[config.mk]
export PLATFORM = ihp-sg13g2
export DESIGN_NAME = uartlite_responder
export DESIGN_NICKNAME = d
export VERILOG_FILES = /design/src/rtl/uartlite_responder.sv
export SDC_FILE = /design/constraint.sdc
export NUM_CORES = 1
export LEC_CHECK = 0
export CORE_ASPECT_RATIO = 0.8
export CORE_UTILIZATION = 38
export DETAILED_ROUTE_END_ITERATION = 8
export DONT_BUFFER_PORTS = 1
export SKIP_LAST_GASP = 1
export SLEW_MARGIN = 30
export SYNTH_ARGS = -nofsm -noshare
export SYNTH_HDL_FRONTEND = slang
export SYNTH_SLANG_ARGS = --single-unit
[constraint.sdc]
create_clock -name CLK -period 1.79 [get_ports CLK]
set_input_delay 0.4475 -clock CLK [delete_from_list [all_inputs] [get_ports CLK]]
set_output_delay 0.4475 -clock CLK [all_outputs]
set_load 0.005 [all_outputs]
[src/rtl/uartlite_responder.sv]
// AXI4-Lite responder modelling the UART Lite register map with RX/TX byte FIFOs.
// Optional: define UARTLITE_CTRL_REG_EN to enable the control register at 0xC.
module uartlite_responder #(
    parameter int FIFO_DEPTH = 16,
    parameter int FIFO_AW    = 4
) (
    input  logic        CLK,
    input  logic        RST_N,
    input  logic [3:0]  ARADDR,
    input  logic        ARVALID,
    output logic        ARREADY,
    output logic [31:0] RDATA,
    output logic [1:0]  RRESP,
    output logic        RVALID,
    input  logic        RREADY,
    input  logic [3:0]  AWADDR,
    input  logic        AWVALID,
    output logic        AWREADY,
    input  logic [31:0] WDATA,
    input  logic [3:0]  WSTRB,
    input  logic        WVALID,
    output logic        WREADY,
    output logic [1:0]  BRESP,
    output logic        BVALID,
    input  logic        BREADY,
    output logic [7:0]  TX_DATA,
    output logic        TX_VALID,
    input  logic        TX_READY,
    input  logic [7:0]  RX_DATA,
    input  logic        RX_VALID
);
    localparam logic [FIFO_AW:0] FULL_CNT = FIFO_DEPTH[FIFO_AW:0];

    typedef enum logic {R_IDLE, R_RESP} rstate_t;
    typedef enum logic [1:0] {W_IDLE, W_EXEC, W_RESP} wstate_t;

    rstate_t rstate, rstate_nxt;
    wstate_t wstate, wstate_nxt;

    logic rst_done, ar_hs, aw_hs, w_hs, exec;
    logic aw_got, w_got, wstb;
    logic [1:0] aw_idx;
    logic [7:0] wbyte;
    logic tx_rst, rx_rst, intr_bit, overrun;

    logic [7:0] tx_mem [FIFO_DEPTH];
    logic [7:0] rx_mem [FIFO_DEPTH];
    logic [FIFO_AW-1:0] tx_wp, tx_rp, rx_wp, rx_rp;
    logic [FIFO_AW:0] tx_cnt, rx_cnt;
    logic tx_empty, tx_full, tx_push, tx_pop;
    logic rx_empty, rx_full, rx_push, rx_pop;
    logic [31:0] status;
    logic unused_bits;

    assign unused_bits = ^{ARADDR[1:0], AWADDR[1:0], WDATA[31:8], WSTRB[3:1]};
    assign RRESP = 2'b00;
    assign BRESP = 2'b00;

    // Holds the ready outputs low for the first cycle after reset release.
    always_ff @(posedge CLK) begin
        if (!RST_N) rst_done <= 1'b0;
        else        rst_done <= 1'b1;
    end

    always_ff @(posedge CLK) begin
        if (!RST_N) rstate <= R_IDLE;
        else        rstate <= rstate_nxt;
    end

    always_comb begin
        rstate_nxt = rstate;
        ARREADY    = 1'b0;
        RVALID     = 1'b0;
        case (rstate)
            R_IDLE: begin
                ARREADY = rst_done;
                if (ARVALID && rst_done) rstate_nxt = R_RESP;
            end
            R_RESP: begin
                RVALID = 1'b1;
                if (RREADY) rstate_nxt = R_IDLE;
            end
            default: rstate_nxt = R_IDLE;
        endcase
    end

    assign ar_hs  = ARVALID && ARREADY;
    assign status = {26'b0, overrun, intr_bit, tx_full, tx_empty, rx_full, !rx_empty};

    always_ff @(posedge CLK) begin
        if (!RST_N) begin
            RDATA <= 32'h0;
        end else if (ar_hs) begin
            case (ARADDR[3:2])
                2'd0:    RDATA <= rx_empty ? 32'h0 : {24'h0, rx_mem[rx_rp]};
                2'd2:    RDATA <= status;
                default: RDATA <= 32'h0;
            endcase
        end
    end

    always_ff @(posedge CLK) begin
        if (!RST_N) wstate <= W_IDLE;
        else        wstate <= wstate_nxt;
    end

    always_comb begin
        wstate_nxt = wstate;
        AWREADY    = 1'b0;
        WREADY     = 1'b0;
        BVALID     = 1'b0;
        case (wstate)
            W_IDLE: begin
                AWREADY = rst_done && !aw_got;
                WREADY  = rst_done && !w_got;
                if ((aw_got || (AWVALID && AWREADY)) && (w_got || (WVALID && WREADY)))
                    wstate_nxt = W_EXEC;
            end
            W_EXEC: wstate_nxt = W_RESP;
            W_RESP: begin
                BVALID = 1'b1;
                if (BREADY) wstate_nxt = W_IDLE;
            end
            default: wstate_nxt = W_IDLE;
        endcase
    end

    assign aw_hs = AWVALID && AWREADY;
    assign w_hs  = WVALID && WREADY;
    assign exec  = (wstate == W_EXEC);

    always_ff @(posedge CLK) begin
        if (!RST_N) begin
            aw_got <= 1'b0;
            w_got  <= 1'b0;
            aw_idx <= 2'd0;
            wbyte  <= 8'h0;
            wstb   <= 1'b0;
        end else begin
            if (aw_hs) begin
                aw_got <= 1'b1;
                aw_idx <= AWADDR[3:2];
            end
            if (w_hs) begin
                w_got <= 1'b1;
                wbyte <= WDATA[7:0];
                wstb  <= WSTRB[0];
            end
            if (exec) begin
                aw_got <= 1'b0;
                w_got  <= 1'b0;
            end
        end
    end

`ifdef UARTLITE_CTRL_REG_EN
    logic ctrl_wr, intr_en;
    assign ctrl_wr  = exec && (aw_idx == 2'd3) && wstb;
    assign tx_rst   = ctrl_wr && wbyte[0];
    assign rx_rst   = ctrl_wr && wbyte[1];
    assign intr_bit = intr_en;
    always_ff @(posedge CLK) begin
        if (!RST_N)       intr_en <= 1'b0;
        else if (ctrl_wr) intr_en <= wbyte[4];
    end
`else
    assign tx_rst   = 1'b0;
    assign rx_rst   = 1'b0;
    assign intr_bit = 1'b0;
`endif

    // TX FIFO: a pop frees the head slot, so a push on full is taken alongside it.
    assign tx_empty = (tx_cnt == '0);
    assign tx_full  = (tx_cnt == FULL_CNT);
    assign tx_pop   = TX_READY && !tx_empty;
    assign tx_push  = exec && (aw_idx == 2'd1) && wstb && (!tx_full || tx_pop);
    assign TX_VALID = !tx_empty;
    assign TX_DATA  = tx_empty ? 8'h00 : tx_mem[tx_rp];

    always_ff @(posedge CLK) begin
        if (tx_push) tx_mem[tx_wp] <= wbyte;
    end

    always_ff @(posedge CLK) begin
        if (!RST_N || tx_rst) begin
            tx_wp  <= '0;
            tx_rp  <= '0;
            tx_cnt <= '0;
        end else begin
            if (tx_push) tx_wp <= tx_wp + 1'b1;
            if (tx_pop)  tx_rp <= tx_rp + 1'b1;
            case ({tx_push, tx_pop})
                2'b10:   tx_cnt <= tx_cnt + 1'b1;
                2'b01:   tx_cnt <= tx_cnt - 1'b1;
                default: tx_cnt <= tx_cnt;
            endcase
        end
    end

    assign rx_empty = (rx_cnt == '0);
    assign rx_full  = (rx_cnt == FULL_CNT);
    assign rx_pop   = ar_hs && (ARADDR[3:2] == 2'd0) && !rx_empty;
    assign rx_push  = RX_VALID && (!rx_full || rx_pop);

    always_ff @(posedge CLK) begin
        if (rx_push) rx_mem[rx_wp] <= RX_DATA;
    end

    always_ff @(posedge CLK) begin
        if (!RST_N || rx_rst) begin
            rx_wp  <= '0;
            rx_rp  <= '0;
            rx_cnt <= '0;
        end else begin
            if (rx_push) rx_wp <= rx_wp + 1'b1;
            if (rx_pop)  rx_rp <= rx_rp + 1'b1;
            case ({rx_push, rx_pop})
                2'b10:   rx_cnt <= rx_cnt + 1'b1;
                2'b01:   rx_cnt <= rx_cnt - 1'b1;
                default: rx_cnt <= rx_cnt;
            endcase
        end
    end

    // A dropped byte outranks a same-cycle status read clearing the flag.
    always_ff @(posedge CLK) begin
        if (!RST_N || rx_rst)                       overrun <= 1'b0;
        else if (RX_VALID && rx_full && !rx_pop)    overrun <= 1'b1;
        else if (ar_hs && (ARADDR[3:2] == 2'd2))    overrun <= 1'b0;
    end
endmodule

======== After elaboration in Yosys (flattened, before gate mapping) ========
Memory sizes are Yosys's and may differ from the RTL's. A register that Yosys moved wholly into a read port is not among the register bits.
Index checks and enable logic that the tools add are counted.
storage, ports and cells
  input bits .............................. 61
  memories ................................ 2
  flip-flop bits (word level) ............. 76
  logic and storage cells ................. 106
  bits in writable memories ............... 256
operators by class
  bitwise operators ....................... 2
  reduce and logical (&&, ||, !) cells .... 39
  add/subtract/negate cells ............... 8
  eq/ne operators ......................... 12
  muxes and demuxes ....................... 27
memory list
  name    words  bits a word  read ports  clocked after memory_dff  write ports  RTL line  RTL
  rx_mem  16     8            1           1                         1            47        logic [7:0] rx_mem [FIFO_DEPTH];
  tx_mem  16     8            1           1                         1            46        logic [7:0] tx_mem [FIFO_DEPTH];
operators with widths
  kind                                                  count
  one-hot mux 5 bit (2 select lines)                    2
  logical AND 1 bit                                     19
  adder 4 x 1 -> 4 bit (second input constant)          4
  two-way mux 4 bit                                     4
  two-way mux 8 bit                                     2
  one-hot mux 8 bit (2 select lines)                    1
  two-way mux 1 bit                                     14
  adder 5 x 1 -> 5 bit (second input constant)          2
  equality test 5 bit (second input constant)           2
  logical NOT 5 bit                                     2
  subtractor 5 x 1 -> 5 bit (second input constant)     2
  equality test 2 x 1 -> 1 bit (second input constant)  4
  equality test 2 bit (second input constant)           4
  logical NOT 1 bit                                     7
  one-hot mux 2 bit (3 select lines)                    1
  nonzero test 2 bit                                    3
  logical NOT 2 bit                                     2
  logical OR 1 bit                                      4
  two-way mux 2 bit                                     2
  != test 2 bit (second input constant)                 2
  inverter 1 bit                                        2
  one-hot mux 1 bit (2 select lines)                    1
  AND reduction 2 bit                                   1
  OR reduction 2 bit                                    1

======== Depth between registers and ports, before layout ========
Gate-level depths: netlist of run 1.
  depth in word-level cells ............... 8
  mapped depth ............................ 9
  depth with buffers taken out ............ 6

======== Least setup slack after synthesis of run 1 ========
Ideal clock, no wire load.
  path type ............................... register to output
  from .................................... register (tool-made name)
  to ...................................... output port TX_DATA[0]
  slack ................................... 0.135 ns
  stages on the path, launching flop included .. 7
  path buffers ............................ 3
  arrival time ............................ 1.208 ns
  required time ........................... 1.342 ns
  cells stage by stage .................... dfrbpq_1 > buf_1 > buf_2 > buf_2 > mux4_1 > mux4_1 > and2_1
RTL lines
  what           RTL line  RTL
  end, declared  26        output logic [7:0] TX_DATA,

==> results of run 1 <==
synth_stat cells, drive strengths merged, types with 3 or more instances:
library cell	n
xnor2	8
xor2	7
buf	145
nand4	11
mux2	281
o21ai	7
nor4	6
nor3	9
nand2	25
inv	7
nor2	48
and2	32
nand2b	9
dfrbpq	316
nand3	30
nand3b	4
a221oi	3
mux4	76
nor2b	14
a21oi	23
a22oi	8
final cells by class:
class	count	area, um^2
clock buffers	49	2220
multi-input cells	608	10400
flip-flops and latches	316	15500
clock inverters	1	10.9
inverters	7	39.9
repair buffers	111	1250
tie cells	344	2500
fillers	3882	38100
sequential cells by signal (all words and copies together) (netlist names), 5 cells and up, named ones only:
register / cells
tx_mem: 128
tx_cnt: 5
rx_mem: 128
wbyte: 8
rx_cnt: 5
RDATA: 8
cell families (layout without fill, tap and decap cells):
group	count (synthesis)	count (layout)	share of synthesized area, %
other	2	344	0.0533
XOR/XNOR	15	15	0.800
flip-flops	316	316	56.9
AO/OA/AOI/OAI	42	42	1.55
AND/OR/NAND/NOR	194	194	6.35
multiplexers	357	357	29.4
buffers and inverters	152	168	5.00
repair_timing:
| action | 4_1_cts | 5_1_grt |
|---|---|---|
| pin swaps | 0 | 1 |
| endpoints found under the setup margin | 9 | 9 |
| resized for setup | 11 | 6 |
| hold buffers | 0 | 0 |
| setup buffers | 0 | 4 |
worst paths after layout:
kind,end,slack (ns),depth (start not counted)
worst min register to register,aw_idx[0]$_SDFFE_PN0P_,0.30,2
worst min-delay path,rst_done$_DFF_P_,0.21,0
worst max register to register,tx_mem[11][3]$_DFFE_PP_,0.21,8
worst max-delay path,TX_DATA[2],0.09,5
power groups by stage:
stage | clock (mW) | sequential (mW) | combinational [mW]
after floorplan | 0 | 10.2 | 0.972
after global placement | 0 | 10.3 | 1.16
after detailed placement | 0 | 10.3 | 1.18
after CTS | 6.13 | 10.2 | 1.19
after global routing | 6.38 | 10.2 | 1.34
final | 6.08 | 10.2 | 1.23
through the flow:
step	hold WS [ns]	total power, mW	TNS, ns
after detailed placement	0.293	11.4	0
after floorplan	0.276	11.2	0
final	0.214	17.5	0
after global routing	0.170	17.9	-0.00479
after global placement	0.290	11.4	0
after CTS	0.178	17.5	0
per-layer routing:
metal | vias up | global-route usage (%) | routed length, um
Metal1 | 4537 | - | -
Metal2 | 3772 | 14.3 | 22600
Metal3 | 32 | 12.2 | 23300
Metal4 | 0 | 0 | 225
Metal5 | - | 0 | 0
worst register-to-register path, stage by stage, from the launching register on:
cell	delay, ns
dfrbpq_1	0.17
nand3b_1	0.14
nor2_1	0.13
and2_1	0.20
buf_8	0.12
buf_1	0.13
nand4_1	0.17
buf_2	0.22
mux2_1	0.17
==> metrics.txt, run 1 <==
outcome finished clean; port bufs 0; top cells by area, synth dfrbpq_1 57%, mux2_1 19%, mux4_1 11%; CTS H-tree lvls 3; Max Fclk 587 MHz; commonest non-fill, non-tap cell in the layout tiehi; vias in the first global route a little over 9000; die area 0.0917 mm^2; TritonCTS clock tree done; Tmin final 1.70 ns; P per Cell Area 549 mW/mm^2; Synth Flop Type dfrbpq_1; CTS Buffer Depth 3; Flop pwr share a little under 60%; Antenna Nets Post-Route 0; worst min path class input pin to flop; Comb pwr share 7.0%; max-fanout violation count 0; VDD IR max 3960 uV; latest clock arrival within the worst-skew pair ~0.27 ns; Crit path top cell by count mux4_1; worst slew pin tran 0.577 ns; gp weighted congestion approximately 0.52; Critical Path RT 1.34 ns; Initial DRC Count 300; Startpoint Class flop; Synth top area share 56.9%; pre-CTS setup slack between 0.015 and 0.02 ns; Psw 2.77 mW; critical path's largest stage delay 0.26 ns; synthesized area 0.0272 mm^2; detailed-route via count approximately 8300; max-slew violations 0; switching power share of the total 15.8%; antenna violations before repair 0; Via density 5.81; DP HPWL 33800 um; first drt pass iteration count 6; wire length per cell 32.1 um; drt drc 0; worst r2r src aw_idx[1]$_SDFFE_PN0P_; leading cell types in the layout, fill and taps excluded 316 x tiehi, 314 x dfrbpq_1, 281 x mux2_1; CTS root buffer buf_16; RSZ-0062 raised after global routing true; CTS clk-pin slew, worst paths 0.02 ns; share of cells above drive strength 1 between 7 and 8%; Worst setup EP type output port; Top Family by Delay on Critical Path multiplexers; Syn Area/Cell 25.2 um^2; Std-Cell Rows 62; startpoint of the worst hold path RST_N; first-pass GRT wire length 69900 um; GR Util All Layers 6.58%; crit-path cells buf_8 -> buf_4 -> mux4_1 -> mux4_1 -> and2_1; Clk pwr share 34.7%; Fin Clk Skew 0.00938 ns; Synth Register Bits 316; antenna cell count 0; TritonCTS Buffers 49; Post-Layout Inst Area 0.0319 mm^2; Pleak 2590 nW; DP Area 0.0295 mm^2; Core ar. 0.0700 mm^2; Max-cap violations 0; die height 274 um; Tap Cells 0; Netlist cell types 35; critical path arrival 1.26 ns; Core Util, Final 45.5%; crit path kind flop to output port; post-route non-filler standard cell count ~1400; Worst slew margin 77.0%; Int Pwr 14.7 mW; CTS sink cnt 316; crit path max fanout 6; crit path buf inv count 2; nets approximately 1500; largest net degree at the start of global routing 28; slowest CP cell mux4_1; die width roughly 330 um; cell taking the most area after synthesis dfrbpq_1; Inst Count DP 1382; Fin. Hold Viols 0; Ys Warns 1; sequential-to-total area share from yosys stat roughly 57%; Gate Count Post-Synth 1078; routed wire length 46100 um; Overflow after GRT 0; Ports about 110; # setup viols final 0; Starting Density 38.9%; final worst-path cycle share ~95%; area grow syn2layout 17.1%; Setup WS post-layout 0.0873 ns
No activity file was read; power rests on OpenSTA's default activity.
==> run 2, diff against run 1 <==
--- a/config.mk
+++ b/config.mk
@@ -5,6 +5,7 @@
 export SDC_FILE = /design/constraint.sdc
 export NUM_CORES = 1
 export LEC_CHECK = 0
+export ABC_AREA = 1
 export CORE_ASPECT_RATIO = 0.8
 export CORE_UTILIZATION = 38
 export DETAILED_ROUTE_END_ITERATION = 8
==> run 2 against run 1 <==
Against the previous run: the run now ends with setup timing unresolved; critical endpoint is now TX_DATA[3]; sequential share of layout area is 2.2 points lower; clock skew decreased by 0.0040 ns; first-iteration DRC count increased by 66%; sequential power is essentially flat.
==> metrics.txt, run 2 <==
antenna cell count 0 (unchanged); antenna violations before repair 0 (unchanged); Via density 5.56 (-4.3%); top cells by area, synth dfrbpq_1 56%, o21ai_1 13%, nand2_1 7.1%; Fin Clk Skew 0.00538 ns (-0.00400 ns); Core ar. 0.0718 mm^2 (+2.6%); startpoint of the worst hold path RST_N; worst min path class input pin to flop; vias in the first global route 12511 (+35%); share of cells above drive strength 1 8.76% (+1.2 points); Setup WS post-layout -0.0185 ns (-0.106 ns); Metal3 wire len 26200 um (+13%); synthesized area 0.0277 mm^2 (+1.9%); CTS Buffer Depth 3 (unchanged); Netlist cell types 33 (-5.7%); Tap Cells 0 (unchanged); die height 277 um (+0.84%); first-pass GRT wire length 82100 um (+17%); CTS clk-pin slew, worst paths 0.02 ns (about the same); Psw 3.52 mW (+27%); Fill cells 4247 (+9.4%); largest net degree at the start of global routing 25 (-11%); port bufs 0 (unchanged); hold-fix buffers at CTS 0 (unchanged); Metal2 WL 26400 um (+17%); GR Util All Layers 7.33% (+0.75 points); Fin. Hold Viols 0 (unchanged); RSZ-0062 raised after global routing true; wire length per cell 23.9 um (-26%); first drt pass iteration count 4 (-2); detailed-route via count 12430 (+49%); CTS H-tree lvls 3 (unchanged); DP HPWL 40800 um (+21%); gp weighted congestion 0.486 (-6.0%); routed wl Metal4 751 um (+230%); Ports 111 (unchanged); Synth Flop Type dfrbpq_1; latest clock arrival within the worst-skew pair 0.27 ns (about the same); Critical Path RT 1.34 ns (about the same); Worst slew margin 86.1% (+9.1 points); Synth Register Bits 316 (unchanged); failing checks setup timing; worst r2r src rst_done$_DFF_P_; outcome finished, violations left; Reg area 0.0155 mm^2 (about the same); Largest regs rx_mem: 128 flops, tx_mem: 128 flops; area grow syn2layout 20.5%; leading cell types in the layout, fill and taps excluded 406 x o21ai_1, 316 x tiehi, 312 x dfrbpq_1; max-fanout violation count 0 (unchanged); # setup viols final 2 (+2); Int Pwr 14.8 mW (+0.25%); Synth top cells by count 406 x o21ai_1, 316 x dfrbpq_1, 273 x nand2_1; max-slew violations 0 (unchanged); switching power share of the total 19.2% (+3.4 points); Flop pwr share 55.9% (-2.3 points); critical path's largest stage delay 0.20 ns (-0.06 ns); slowest CP cell dfrbpq_2; die area 0.0933 mm^2 (+1.7%); P per Cell Area 547 mW/mm^2 (-0.35%); commonest non-fill, non-tap cell in the layout o21ai_1; Antenna Nets Post-Route 0 (unchanged); Pleak 2560 nW (-0.93%); crit-path cells inv_4 -> buf_16 -> buf_2 -> a21oi_1 -> o21ai_1 -> nand3_1 -> and2_1 -> a221oi_1 -> buf_2 -> buf_2; Crit path top cell by count buf_2; CTS sink cnt 316 (unchanged); Worst setup EP type output port; CTS root buffer buf_16; Ys Warns 1 (unchanged); routed wire length 53400 um (+16%); cell taking the most area after synthesis dfrbpq_1; Gate Count Post-Synth 1752 (+63%); sequential-to-total area share from yosys stat 55.8% (-1.1 points); nets 2299 (+53%); TritonCTS Buffers 49 (unchanged); Comb pwr share 10.8% (+3.8 points); Tmin final 1.81 ns (+0.106 ns); Max Fclk 553 MHz (-5.8%); Overflow after GRT 0 (unchanged); Initial DRC Count 497 (+66%); most common cell in the netlist o21ai_1; Starting Density 38.7% (-0.25 points); Std-Cell Rows 63 (+1.6%); setup TNS -0.0211 ns (-0.0211 ns); final worst-path cycle share 101% (+5.9 points); Clk pwr share 33.3% (-1.4 points); crit path kind flop to output port; Syn Area/Cell 15.8 um^2 (-37%); drt drc 0 (unchanged); worst slew pin tran 0.349 ns (-0.228 ns); Synth top area share 55.8% (-1.1 points); VDD IR max 16400 uV (+320%); Core Util, Final 46.6% (+1.0 points); pre-CTS setup slack -0.00679 ns (-0.0235 ns); Max-cap violations 0 (unchanged); critical path arrival 1.36 ns (+0.10 ns); die width 337 um (+0.86%); crit path max fanout 5 (-1); TritonCTS clock tree done; footprint of the multi-input gates 0.00993 mm^2 (-4.1%); Startpoint Class flop
## run 2: cell types whose count changed after synthesis, moves of 29 or more
| cell | before | now |
|---|---|---|
| a21o_1 | 1 | 31 |
| a21oi_1 | 22 | 177 |
| and2_1 | 32 | 3 |
| inv_1 | 7 | 168 |
| mux2_1 | 281 | 0 |
| mux4_1 | 76 | 0 |
| nand2_1 | 24 | 273 |
| nand2_2 | 1 | 44 |
| nand3_1 | 30 | 81 |
| o21ai_1 | 7 | 406 |
## run 2: worst paths after layout
path,depth (start not counted),slack (ns),to
worst min-delay path,0,0.21,rst_done$_DFF_P_
worst min register to register,1,0.28,flop
worst max-delay path,10,-0.02,TX_DATA[3]
worst max register to register,11,0.15,rx_mem[4][1]$_DFFE_PP_
## run 2: per-layer routing
layer	vias to the layer above	global-route usage (%)	part of all wire, %
Metal5	-	0	0
Metal2	5597	15.9	50
Metal1	6680	-	-
Metal4	0	0.0181	1.4
Metal3	153	13.6	49
## run 2: area by class of cell
| class | count | share of cell area [%] |
|---|---|---|
| clock buffer | 49 | 6.65 |
| clock inverter | 1 | 0.0326 |
| inverter | 174 | 2.91 |
| multi-input combinational | 1115 | 29.7 |
| sequential | 316 | 46.3 |
| tie | 344 | 7.47 |
| timing repair buffer | 238 | 6.88 |
## run 2: timing repair
item                                    in CTS  in global routing
pin swaps                                   24                 29
resized for setup                           49                 18
setup buffers                                8                 23
endpoints found under the setup margin       8                111
## run 2: critical path: cells and delay by family, from the launching register on
| kind | cells | cell delay, ns |
|---|---|---|
| DFF | 1 | 0.20 |
| and+or+nand+nor | 2 | 0.19 |
| buffers and inverters | 5 | 0.44 |
| AOI/OAI and AO/OA | 3 | 0.28 |
## run 2: cells by family (layout without fill, tap and decap cells)
group / count (synthesis) / after routing / synth area share [%]
xor gates and xnor gates: 6 / 6 / 0.314
other: 2 / 344 / 0.0523
DFF: 316 / 316 / 55.8
buffers and inverters: 319 / 462 / 8.58
AOI/OAI and AO/OA: 621 / 621 / 20.8
and+or+nand+nor: 488 / 488 / 14.5
## run 2: metrics by stage
step | area, um^2 | std cells | power [mW] | hold WS, ns
2_1_floorplan | 30200 | 2094 | 11.5 | 0.257
3_3_place_gp | 30500 | 2155 | 12.0 | 0.273
3_5_place_dp | 30500 | 2156 | 12.1 | 0.281
4_1_cts | 33100 | 2214 | 18.3 | 0.175
5_1_grt | 33400 | 2237 | 18.9 | 0.166
6_report | 33400 | 2237 | 18.3 | 0.214
## run 2: power groups by stage
stage	combinational (mW)	sequential (mW)	clock (mW)
floorplan	1.29	10.2	0
global placement	1.76	10.3	0
detailed placement	1.82	10.3	0
CTS	1.92	10.2	6.16
global route	2.23	10.2	6.41
finish	1.98	10.2	6.09
